==> src/rtl/cic_decimator.sv <==
// Third-order CIC (sinc^3) decimator: three running integrators at the input rate,
// three first-difference combs at the decimated rate, full-precision output.
module cic_decimator #(
  parameter  int DECIMATION_LOG2 = 6,
  parameter  int N_BITS_IN       = 9,
  localparam int N_BITS_OUT      = N_BITS_IN + 3 * DECIMATION_LOG2
) (
  input  logic                       CLK_3M,
  input  logic                       reset,
  input  logic [N_BITS_IN-1:0]       channel_input,
  input  logic                       in_valid,
  output logic [N_BITS_OUT-1:0]      data_out,
  output logic                       data_valid,
  output logic [DECIMATION_LOG2-1:0] frame_phase
);

  localparam logic [DECIMATION_LOG2-1:0] PHASE_LAST = '1;

  logic [N_BITS_OUT-1:0]      x_ext;
  logic [N_BITS_OUT-1:0]      i1_q, i2_q, i3_q, i1_d, i2_d, i3_d;
  logic [N_BITS_OUT-1:0]      d1_q, d2_q, d3_q, d1_d, d2_d, d3_d;
  logic [N_BITS_OUT-1:0]      c1, c2, c3;
  logic [N_BITS_OUT-1:0]      data_out_q, data_out_d;
  logic                       data_valid_q, data_valid_d;
  logic                       tick_q, tick_d;
  logic [DECIMATION_LOG2-1:0] phase_q, phase_d;

  assign x_ext = {{(3 * DECIMATION_LOG2){channel_input[N_BITS_IN-1]}}, channel_input};

  // Integrators: each stage adds the previous stage's old value, so the chain
  // is pipelined. Wrap-around is intentional; the combs cancel it exactly.
  always_comb begin
    i1_d    = i1_q;
    i2_d    = i2_q;
    i3_d    = i3_q;
    phase_d = phase_q;
    tick_d  = in_valid && (phase_q == PHASE_LAST);
    if (in_valid) begin
      i1_d    = i1_q + x_ext;
      i2_d    = i2_q + i1_q;
      i3_d    = i3_q + i2_q;
      phase_d = phase_q + 1'b1;
    end
  end

  // Combs evaluate on the cycle after the frame's last sample, regardless of in_valid.
  always_comb begin
    c1           = i3_q - d1_q;
    c2           = c1 - d2_q;
    c3           = c2 - d3_q;
    d1_d         = d1_q;
    d2_d         = d2_q;
    d3_d         = d3_q;
    data_out_d   = data_out_q;
    data_valid_d = 1'b0;
    if (tick_q) begin
      d1_d         = i3_q;
      d2_d         = c1;
      d3_d         = c2;
      data_out_d   = c3;
      data_valid_d = 1'b1;
    end
  end

  always_ff @(posedge CLK_3M) begin
    if (!reset) begin
      i1_q         <= '0;
      i2_q         <= '0;
      i3_q         <= '0;
      d1_q         <= '0;
      d2_q         <= '0;
      d3_q         <= '0;
      tick_q       <= 1'b0;
      phase_q      <= '0;
      data_out_q   <= '0;
      data_valid_q <= 1'b0;
    end else begin
      i1_q         <= i1_d;
      i2_q         <= i2_d;
      i3_q         <= i3_d;
      d1_q         <= d1_d;
      d2_q         <= d2_d;
      d3_q         <= d3_d;
      tick_q       <= tick_d;
      phase_q      <= phase_d;
      data_out_q   <= data_out_d;
      data_valid_q <= data_valid_d;
    end
  end

  assign data_out    = data_out_q;
  assign data_valid  = data_valid_q;
  assign frame_phase = phase_q;

endmodule
==> config.mk <==
export PLATFORM = asap7
export DESIGN_NAME = cic_decimator
export DESIGN_NICKNAME = d
export VERILOG_FILES = /design/src/rtl/cic_decimator.sv
export SDC_FILE = /design/constraint.sdc
export NUM_CORES = 1
export LEC_CHECK = 0
export ABC_AREA = 1
export BUFFER_PORTS_ARGS = -buffer_cell BUFx2_ASAP7_75t_R
export CORE_ASPECT_RATIO = 0.6
export CORE_MARGIN = 1
export CORE_UTILIZATION = 50
export CORNER = BC
export CTS_CLUSTER_DIAMETER = 25
export DETAILED_ROUTE_END_ITERATION = 7
export PLACE_DENSITY = 0.66
export REMOVE_ABC_BUFFERS = 1
export SLEW_MARGIN = 20
export SYNTH_ARGS = -nofsm -noshare
export SYNTH_HDL_FRONTEND = slang
export SYNTH_SLANG_ARGS = --single-unit
==> constraint.sdc <==
# times in ps, capacitances in fF
create_clock -name CLK_3M -period 890 [get_ports CLK_3M]
set_clock_uncertainty 10 [all_clocks]
set_input_delay 178 -clock CLK_3M [delete_from_list [all_inputs] [get_ports CLK_3M]]
set_output_delay 178 -clock CLK_3M [all_outputs]
set_load 0.5 [all_outputs]
==> metrics.txt, run 1 <==
# TYPE chip_impl_metric gauge
chip_impl_metric{name="cts-buffers-inserted",unit=""} 17
chip_impl_metric{name="rows",unit=""} 66
chip_impl_metric{name="maxSlewHeadroom",unit="%"} 40.5
chip_impl_info{name="unrepaired_setup_endpoints_after_global_routing",value="false"} 1
chip_impl_metric{name="timing_hold_violations_final",unit=""} 0
chip_impl_metric{name="m3_length",unit="um"} 2170
chip_impl_metric{name="dieArea",unit="um2"} 634
chip_impl_metric{name="sequential_fraction_of_the_synthesis_area",unit="%"} 21.5
chip_impl_metric{name="peakVddDrop",unit="mV"} 2.45
chip_impl_metric{name="utilization",unit="%"} 52.4
chip_impl_metric{name="transition_time_at_the_pin_with_the_least_slew_margin",unit="ps"} 190
chip_impl_metric{name="yosys_warn_count",unit=""} 1
chip_impl_info{name="cp-end-kind",value="flip-flop"} 1
chip_impl_info{name="clk_root_buffer_cell",value="BUFx8"} 1
chip_impl_metric{name="number_of_buffers_inserted_by_hold_repair_at_cts",unit=""} 0
chip_impl_metric{name="design.final.nets",unit=""} 2350
chip_impl_metric{name="finalSetupTns",unit="ps"} 0
chip_impl_metric{name="ys_async_sr_fraction",unit="%"} 0
chip_impl_metric{name="gp_routability_congestion",unit=""} 0.570
chip_impl_metric{name="post-cts-setup-buffer-count",unit=""} 0
chip_impl_metric{name="clkLatencyLatePin",unit="ps"} 67
chip_impl_metric{name="grt_pass1_wl",unit="um"} 8060
chip_impl_metric{name="synth_cells",unit=""} 2338
chip_impl_metric{name="route.detailed.wl_per_inst",unit="um"} 1.95
chip_impl_info{name="postSynth.topFlopCell",value="DFFHQNx1"} 1
chip_impl_metric{name="required",unit="ps"} 931
chip_impl_info{name="critical_path_class",value="flip-flop to flip-flop"} 1
chip_impl_metric{name="number_of_clock_sinks",unit=""} 197
chip_impl_metric{name="power.density_cell_area",unit="nW/um2"} 6830
chip_impl_info{name="synth_top_cell_by_area",value="DFFHQNx1"} 1
chip_impl_metric{name="drt-initial-drc-count",unit=""} 258
chip_impl_metric{name="slowest_delay",unit="ps"} 54
chip_impl_metric{name="layout-area-overhead-vs-synth",unit="%"} 4.19
chip_impl_info{name="outcome",value="finished clean"} 1
chip_impl_info{name="hold_path_class",value="flip-flop to flip-flop"} 1
chip_impl_metric{name="antenna_cells_inserted",unit=""} 0
chip_impl_metric{name="setup_violations",unit=""} 0
chip_impl_metric{name="post-dp-hpwl",unit="um"} 3700
chip_impl_metric{name="ys_ff_latch",unit=""} 197
chip_impl_metric{name="die_height",unit="um"} 19.9
chip_impl_metric{name="final.fill_count",unit=""} 2840
chip_impl_metric{name="post_cts.resized_instances",unit=""} 0
chip_impl_metric{name="wl_m4",unit="um"} 310
chip_impl_metric{name="post-route-min-period",unit="ps"} 649
chip_impl_metric{name="post_synth_instance_area",unit="um2"} 267
chip_impl_info{name="cts_tree",value="done"} 1
chip_impl_metric{name="detailroute.via_count",unit=""} 18300
chip_impl_metric{name="maxCapViolations",unit=""} 0
chip_impl_metric{name="power_leakage",unit="nW"} 187
chip_impl_metric{name="placement.io_buffers",unit=""} 45
chip_impl_metric{name="clk_path_buf_depth",unit=""} 2
chip_impl_metric{name="viasPerCell",unit=""} 7.30
chip_impl_metric{name="maximum_number_of_pins_on_one_net_before_global_route_repair",unit=""} 75
chip_impl_metric{name="period_share",unit="%"} 72.9
chip_impl_metric{name="clock.fmax",unit="MHz"} 1540
chip_impl_metric{name="die_w",unit="um"} 31.8
chip_impl_metric{name="slew_viol_final",unit=""} 0
chip_impl_info{name="synthTopCellsByArea",value="DFFHQNx1 (22%), AOI21x1 (11%), XOR2x2 (8.5%)"} 1
chip_impl_metric{name="groute.usage.overall",unit="%"} 9.58
chip_impl_info{name="worstSetupStartpointType",value="flip-flop"} 1
chip_impl_metric{name="cts-htree-levels",unit=""} 4
chip_impl_metric{name="floorplan.initialDensity",unit="%"} 50.3
chip_impl_metric{name="drc",unit=""} 0
chip_impl_metric{name="number_of_global_route_vias_before_repair",unit=""} 17300
chip_impl_metric{name="synth.avg_cell_area",unit="um2"} 0.114
chip_impl_metric{name="antenna_violating_nets_post_route",unit=""} 0
chip_impl_metric{name="yosysUniqueCellTypes",unit=""} 37
chip_impl_metric{name="cp_data_arrival_time",unit="ps"} 690
chip_impl_metric{name="totalWireLength",unit="um"} 4880
chip_impl_metric{name="globalRoute.totalOverflow",unit=""} 0
chip_impl_metric{name="drive_gt1_share",unit="%"} 29.4
chip_impl_metric{name="clkSlewWorstSetupHoldPaths",unit="ps"} 15
chip_impl_metric{name="synth_top_cell_area_share",unit="%"} 21.5
chip_impl_info{name="post-synth-top-count-cell",value="INVx1"} 1
chip_impl_metric{name="detail_route.wirelength.m2",unit="um"} 2340
chip_impl_metric{name="coreArea",unit="um2"} 531
chip_impl_metric{name="cp_max_fanout",unit=""} 6
chip_impl_metric{name="drtPass1Iterations",unit=""} 3
chip_impl_info{name="synth_top_cells_by_count",value="INVx1 (344), AOI21x1 (249), NOR2x1 (234), OA21x2 (214), DFFHQNx1 (197)"} 1
chip_impl_metric{name="ioPinCount",unit=""} 46
chip_impl_info{name="worst_path_max_delay_cell",value="FAx1"} 1
-- placed cells by master, fill, tap and decap left out, types with 88 or more instances in the layout --
master    instances
AND2x2           88
AO21x1          189
AOI21x1         249
DFFHQNx1        196
INVx1           341
NAND2x1         192
NOR2x1          234
OA21x2          214
OAI21x1         133
XOR2x2          141
-- kinds of logic (layout without fill, tap and decap cells) --
group                      after synthesis  after routing  synth area share [%]
AOI/OAI and AO/OA                      827            827                  33.2
and+or+nand+nor                        635            635                  22.7
buffers and inverters                  446            445                  8.46
xor gates and xnor gates               209            209                  12.6
DFF                                    197            197                  21.5
adders and majority gates               24             24                  1.56
-- report_power, final --
group / internal (mW) / switching, mW / total [mW] / leakage [nW]
Sequential: 0.356 / 0.0299 / 0.386 / 32.2
Combinational: 0.456 / 0.645 / 1.10 / 146
Clock: 0.251 / 0.162 / 0.414 / 8.37
Total: 1.06 / 0.837 / 1.90 / 187
-- flip-flops by register name (all words and copies together) (netlist names) --
register	cells
i3_q	27
tick_q	1
d3_q	27
data_valid	1
d2_q	27
frame_phase	6
i1_q	27
i2_q	27
data_out	27
d1_q	27
-- per-stage QoR --
step	hold WS (ps)	cell area [um2]	worst slack (ps)	power, mW	std cells
after floorplan	27.9	261	194	1.40	2253
after global placement	29.2	269	252	1.49	2471
after detailed placement	29.2	269	247	1.50	2471
after CTS	29.4	278	237	1.91	2503
after global routing	30.8	278	205	1.97	2503
final	29.2	278	241	1.90	2503
-- worst paths after layout --
check                            start  depth (start not counted)                   endpoint  slack (ps)
hold / removal    i1_q[1]$_SDFFE_PN0P_                          1       i1_q[1]$_SDFFE_PN0P_          29
setup reg to reg  i3_q[0]$_SDFFE_PN0P_                         28  data_out[26]$_SDFFE_PN0P_         241
setup / recovery  i3_q[0]$_SDFFE_PN0P_                         28  data_out[26]$_SDFFE_PN0P_         241
hold reg to reg   i1_q[1]$_SDFFE_PN0P_                          1       i1_q[1]$_SDFFE_PN0P_          29
-- cell type report --
type	instances	area (um2)	share of cell area, %
inverter	361	16.1	5.79
multi-input combinational	1695	187	67.2
tap	166	4.84	1.74
sequential	197	57.5	20.6
clock inverter	9	1.46	0.524
clock buffer	23	7.41	2.66
timing repair buffer	52	3.95	1.42
-- layer usage --
| metal | share of wire, % | GRT usage [%] | vias to the layer above |
|---|---|---|---|
| M6 | 0 | 0 | 0 |
| M1 | - | - | 7491 |
| M7 | 0 | 0 | - |
| M5 | 1.3 | 1.25 | 0 |
| M4 | 6.4 | 2.05 | 53 |
| M2 | 48 | 25.7 | 10100 |
| M3 | 44 | 17.6 | 615 |
-- worst max-delay path: cells and delay by family, from the launching register on --
family | cells | cell delay (ps)
compound gates | 12 | 179
xor+xnor | 1 | 33
simple gates | 7 | 125
flops | 1 | 54
buf+inv | 4 | 61
fa+ha+maj | 4 | 164
Power figures use the tool's default switching activity.
==> inputs of run 2 (changes only) <==
--- a/config.mk
+++ b/config.mk
@@ -5,7 +5,7 @@
 export SDC_FILE = /design/constraint.sdc
 export NUM_CORES = 1
 export LEC_CHECK = 0
-export ABC_AREA = 1
+export ABC_AREA = 0
 export BUFFER_PORTS_ARGS = -buffer_cell BUFx2_ASAP7_75t_R
 export CORE_ASPECT_RATIO = 0.6
 export CORE_MARGIN = 1
==> constraint.sdc (replaced) <==
# times in ps, capacitances in fF
create_clock -name CLK_3M -period 680 [get_ports CLK_3M]
set_clock_uncertainty 10 [all_clocks]
set_input_delay 136 -clock CLK_3M [delete_from_list [all_inputs] [get_ports CLK_3M]]
set_output_delay 136 -clock CLK_3M [all_outputs]
set_load 0.5 [all_outputs]
==> run 2 against run 1 <==
Global-route usage down 0.83 points; via count down 5.2%; flip-flop and latch count stayed put; sequential share of layout area grew 1.4 points; combinational power up 5%; final cell count decreased by 14%; count of clock-buffer cells in the layout increased by 1; power increased by 17%; critical path depth fell by 3; setup slack got worse by 200 ps; register-to-register slack lost 200 ps; highest routed layer unchanged.
==> metrics.txt, run 2 <==
# TYPE chip_impl_metric gauge
chip_impl_info{name="outcome",value="finished clean"} 1
chip_impl_metric{name="number_of_clock_sinks",unit=""} 197
chip_impl_metric{name="power_leakage",unit="nW"} 189
chip_impl_metric{name="wl_m4",unit="um"} 268
chip_impl_metric{name="die_w",unit="um"} 31.1
chip_impl_metric{name="number_of_global_route_vias_before_repair",unit=""} 15400
chip_impl_metric{name="layout.cell_area.non_filler",unit="um2"} 260
chip_impl_metric{name="gp_routability_congestion",unit=""} 0.559
chip_impl_metric{name="clkLatencyLatePin",unit="ps"} 64
chip_impl_metric{name="viasPerCell",unit=""} 8.05
chip_impl_metric{name="ys_async_sr_fraction",unit="%"} 0
chip_impl_metric{name="ys_ff_latch",unit=""} 197
chip_impl_metric{name="rows",unit=""} 64
chip_impl_info{name="synth_top_cell_by_area",value="DFFHQNx1"} 1
chip_impl_metric{name="globalRoute.totalOverflow",unit=""} 0
chip_impl_info{name="crit-reg2reg-launch",value="d1_q[0]$_SDFFE_PN0P_"} 1
chip_impl_metric{name="period_share",unit="%"} 94.3
chip_impl_metric{name="detailroute.via_count",unit=""} 17300
chip_impl_metric{name="transition_time_at_the_pin_with_the_least_slew_margin",unit="ps"} 192
chip_impl_metric{name="synth.avg_cell_area",unit="um2"} 0.123
chip_impl_metric{name="final.setup.worst_slack",unit="ps"} 39.1
chip_impl_metric{name="synth_cells",unit=""} 2054
chip_impl_metric{name="maxSlewHeadroom",unit="%"} 40.0
chip_impl_info{name="clk_root_buffer_cell",value="BUFx8"} 1
chip_impl_metric{name="clk_path_buf_depth",unit=""} 2
chip_impl_metric{name="antenna_cells_inserted",unit=""} 0
chip_impl_metric{name="groute.usage.overall",unit="%"} 8.75
chip_impl_metric{name="maximum_number_of_pins_on_one_net_before_global_route_repair",unit=""} 85
chip_impl_metric{name="post-cts-setup-buffer-count",unit=""} 0
chip_impl_metric{name="synth_top_cell_area_share",unit="%"} 22.7
chip_impl_info{name="mostFrequentLayoutCells",value="DFFHQNx1 (196), AND2x2 (165), NAND2x1 (163)"} 1
chip_impl_metric{name="placement.io_buffers",unit=""} 45
chip_impl_metric{name="ioPinCount",unit=""} 46
chip_impl_metric{name="power.density_cell_area",unit="nW/um2"} 8540
chip_impl_metric{name="cp_data_arrival_time",unit="ps"} 682
chip_impl_metric{name="regArea",unit="um2"} 57.5
chip_impl_info{name="cp-end-kind",value="flip-flop"} 1
chip_impl_metric{name="final.fill_count",unit=""} 2536
chip_impl_metric{name="peakVddDrop",unit="mV"} 3.35
chip_impl_metric{name="post_synth_instance_area",unit="um2"} 254
chip_impl_info{name="postSynth.topFlopCell",value="DFFHQNx1"} 1
chip_impl_metric{name="post_cts.resized_instances",unit=""} 0
chip_impl_metric{name="post-route-min-period",unit="ps"} 641
chip_impl_metric{name="die_height",unit="um"} 19.4
chip_impl_metric{name="cp_max_fanout",unit=""} 4
chip_impl_info{name="worstSetupStartpointType",value="flip-flop"} 1
chip_impl_metric{name="power.total",unit="mW"} 2.22
chip_impl_metric{name="drt-initial-drc-count",unit=""} 431
chip_impl_metric{name="required",unit="ps"} 721
chip_impl_metric{name="sequential_fraction_of_the_synthesis_area",unit="%"} 22.7
chip_impl_metric{name="dp_worst_setup_slack",unit="ps"} 42.3
chip_impl_metric{name="multi_input_gate_area",unit="um2"} 178
chip_impl_info{name="most_frequent_standard_cell_in_the_layout_excluding_fill_and_tap_cells",value="DFFHQNx1"} 1
chip_impl_metric{name="layout-area-overhead-vs-synth",unit="%"} 2.61
chip_impl_metric{name="coreArea",unit="um2"} 501
chip_impl_metric{name="totalWireLength",unit="um"} 4390
chip_impl_metric{name="utilization",unit="%"} 51.9
chip_impl_metric{name="number_of_buffers_inserted_by_hold_repair_at_cts",unit=""} 0
chip_impl_info{name="critical_path_class",value="flip-flop to flip-flop"} 1
chip_impl_metric{name="post-dp-hpwl",unit="um"} 3190
chip_impl_info{name="synthTopCellsByArea",value="DFFHQNx1 (23%), XNOR2x2 (8.2%), OA211x2 (5.8%)"} 1
chip_impl_info{name="synth_top_cells_by_count",value="DFFHQNx1 (197), AND2x2 (165), NAND2x1 (163), INVx1 (151), BUFx2 (143)"} 1
chip_impl_metric{name="design.final.nets",unit=""} 2004
chip_impl_metric{name="antenna_violating_nets_post_route",unit=""} 0
chip_impl_metric{name="grt_pass1_wl",unit="um"} 7230
chip_impl_info{name="hold_path.startpoint",value="data_out[0]$_SDFFE_PN0P_"} 1
chip_impl_metric{name="dieArea",unit="um2"} 604
chip_impl_info{name="post-synth-top-count-cell",value="DFFHQNx1"} 1
chip_impl_metric{name="detail_route.wirelength.m2",unit="um"} 2110
chip_impl_metric{name="floorplan.initialDensity",unit="%"} 50.6
chip_impl_metric{name="m3_length",unit="um"} 1970
chip_impl_metric{name="clkSlewWorstSetupHoldPaths",unit="ps"} 13
chip_impl_metric{name="yosys_warn_count",unit=""} 1
chip_impl_info{name="cts_tree",value="done"} 1
chip_impl_metric{name="drive_gt1_share",unit="%"} 45.5
chip_impl_metric{name="slew_viol_final",unit=""} 0
chip_impl_metric{name="setup_violations",unit=""} 0
chip_impl_metric{name="drtPass1Iterations",unit=""} 4
chip_impl_metric{name="timing_hold_violations_final",unit=""} 0
chip_impl_metric{name="cts-htree-levels",unit=""} 4
chip_impl_info{name="startpoint",value="d1_q[0]$_SDFFE_PN0P_"} 1
chip_impl_metric{name="drc",unit=""} 0
chip_impl_metric{name="cts-buffers-inserted",unit=""} 17
chip_impl_metric{name="maxCapViolations",unit=""} 0
chip_impl_metric{name="route.detailed.wl_per_inst",unit="um"} 2.04
chip_impl_metric{name="placed_cell_area",unit="um2"} 251
chip_impl_metric{name="whs",unit="ps"} 35.8
chip_impl_info{name="hold_path_class",value="flip-flop to flip-flop"} 1
chip_impl_metric{name="clock.fmax",unit="MHz"} 1560
chip_impl_metric{name="yosysUniqueCellTypes",unit=""} 51
chip_impl_info{name="unrepaired_setup_endpoints_after_global_routing",value="false"} 1
[run 2: cell count changes after synthesis, sizes merged, moves of 102 or more]
cell | before | now
OAI21 | 133 | 31
NOR2 | 249 | 38
OA211 | 15 | 126
INV | 361 | 154
AOI21 | 249 | 63
OA21 | 214 | 95
[run 2: critical path, cell delays in order, from the launching register on]
cell,delay (ps)
DFFHQNx1,47
INVx1,12
AND2x2,18
FAx1,39
INVx1,18
FAx1,22
FAx1,32
INVx1,17
AO21x1,24
AO21x1,25
AO21x1,20
AO32x2,30
AND3x1,16
OA211x2,24
OA21x2,21
OR2x2,18
AO21x1,19
MAJx2,22
MAJx2,19
INVx1,9
FAx1,58
AND2x2,30
OR3x1,20
OA211x2,27
AO21x1,17
AOI211x1,10
[run 2: logic make-up after synthesis]
| logic type | Yosys count | share of synthesized area, % |
|---|---|---|
| simple gates | 668 | 23.9 |
| compound gates | 579 | 27.6 |
| buf+inv | 305 | 7.16 |
| xor+xnor | 213 | 13.5 |
| flops | 197 | 22.7 |
| fa+ha+maj | 92 | 5.16 |
[run 2: area by class of cell]
| cell class | count | area share [%] |
|---|---|---|
| sequential | 197 | 22.1 |
| timing repair buffer | 56 | 1.68 |
| multi-input combinational | 1552 | 68.4 |
| inverter | 154 | 2.64 |
| clock buffer | 24 | 3.01 |
| clock inverter | 8 | 0.370 |
| tap | 161 | 1.80 |
[run 2: path summary, 6_finish.rpt]
kind                                to  slack, ps  depth (start not counted)
max reg2reg  data_out[26]$_SDFFE_PN0P_         39                         25
min reg2reg   data_out[0]$_SDFFE_PN0P_         36                          2
max          data_out[26]$_SDFFE_PN0P_         39                         25
min           data_out[0]$_SDFFE_PN0P_         36                          2
[run 2: report_power, final]
group	switching, mW	internal [mW]
sequential	0.0579	0.468
combinational	0.522	0.628
clock	0.202	0.344
[run 2: metal layers]
| metal | vias to the layer above | global-route usage [%] | share of wire (%) |
|---|---|---|---|
| M1 | 6981 | - | - |
| M2 | 9674 | 23.6 | 48 |
| M3 | 601 | 15.8 | 45 |
| M4 | 62 | 2.14 | 6.1 |
| M5 | 0 | 1.20 | 1.0 |
| M6 | 0 | 0 | 0 |
| M7 | - | 0 | 0 |
[run 2: per-stage QoR]
step           cells  TNS, ps
2_1_floorplan   1903    -3371
3_3_place_gp    2120        0
3_5_place_dp    2120        0
4_1_cts         2152        0
5_1_grt         2152        0
6_report        2152        0
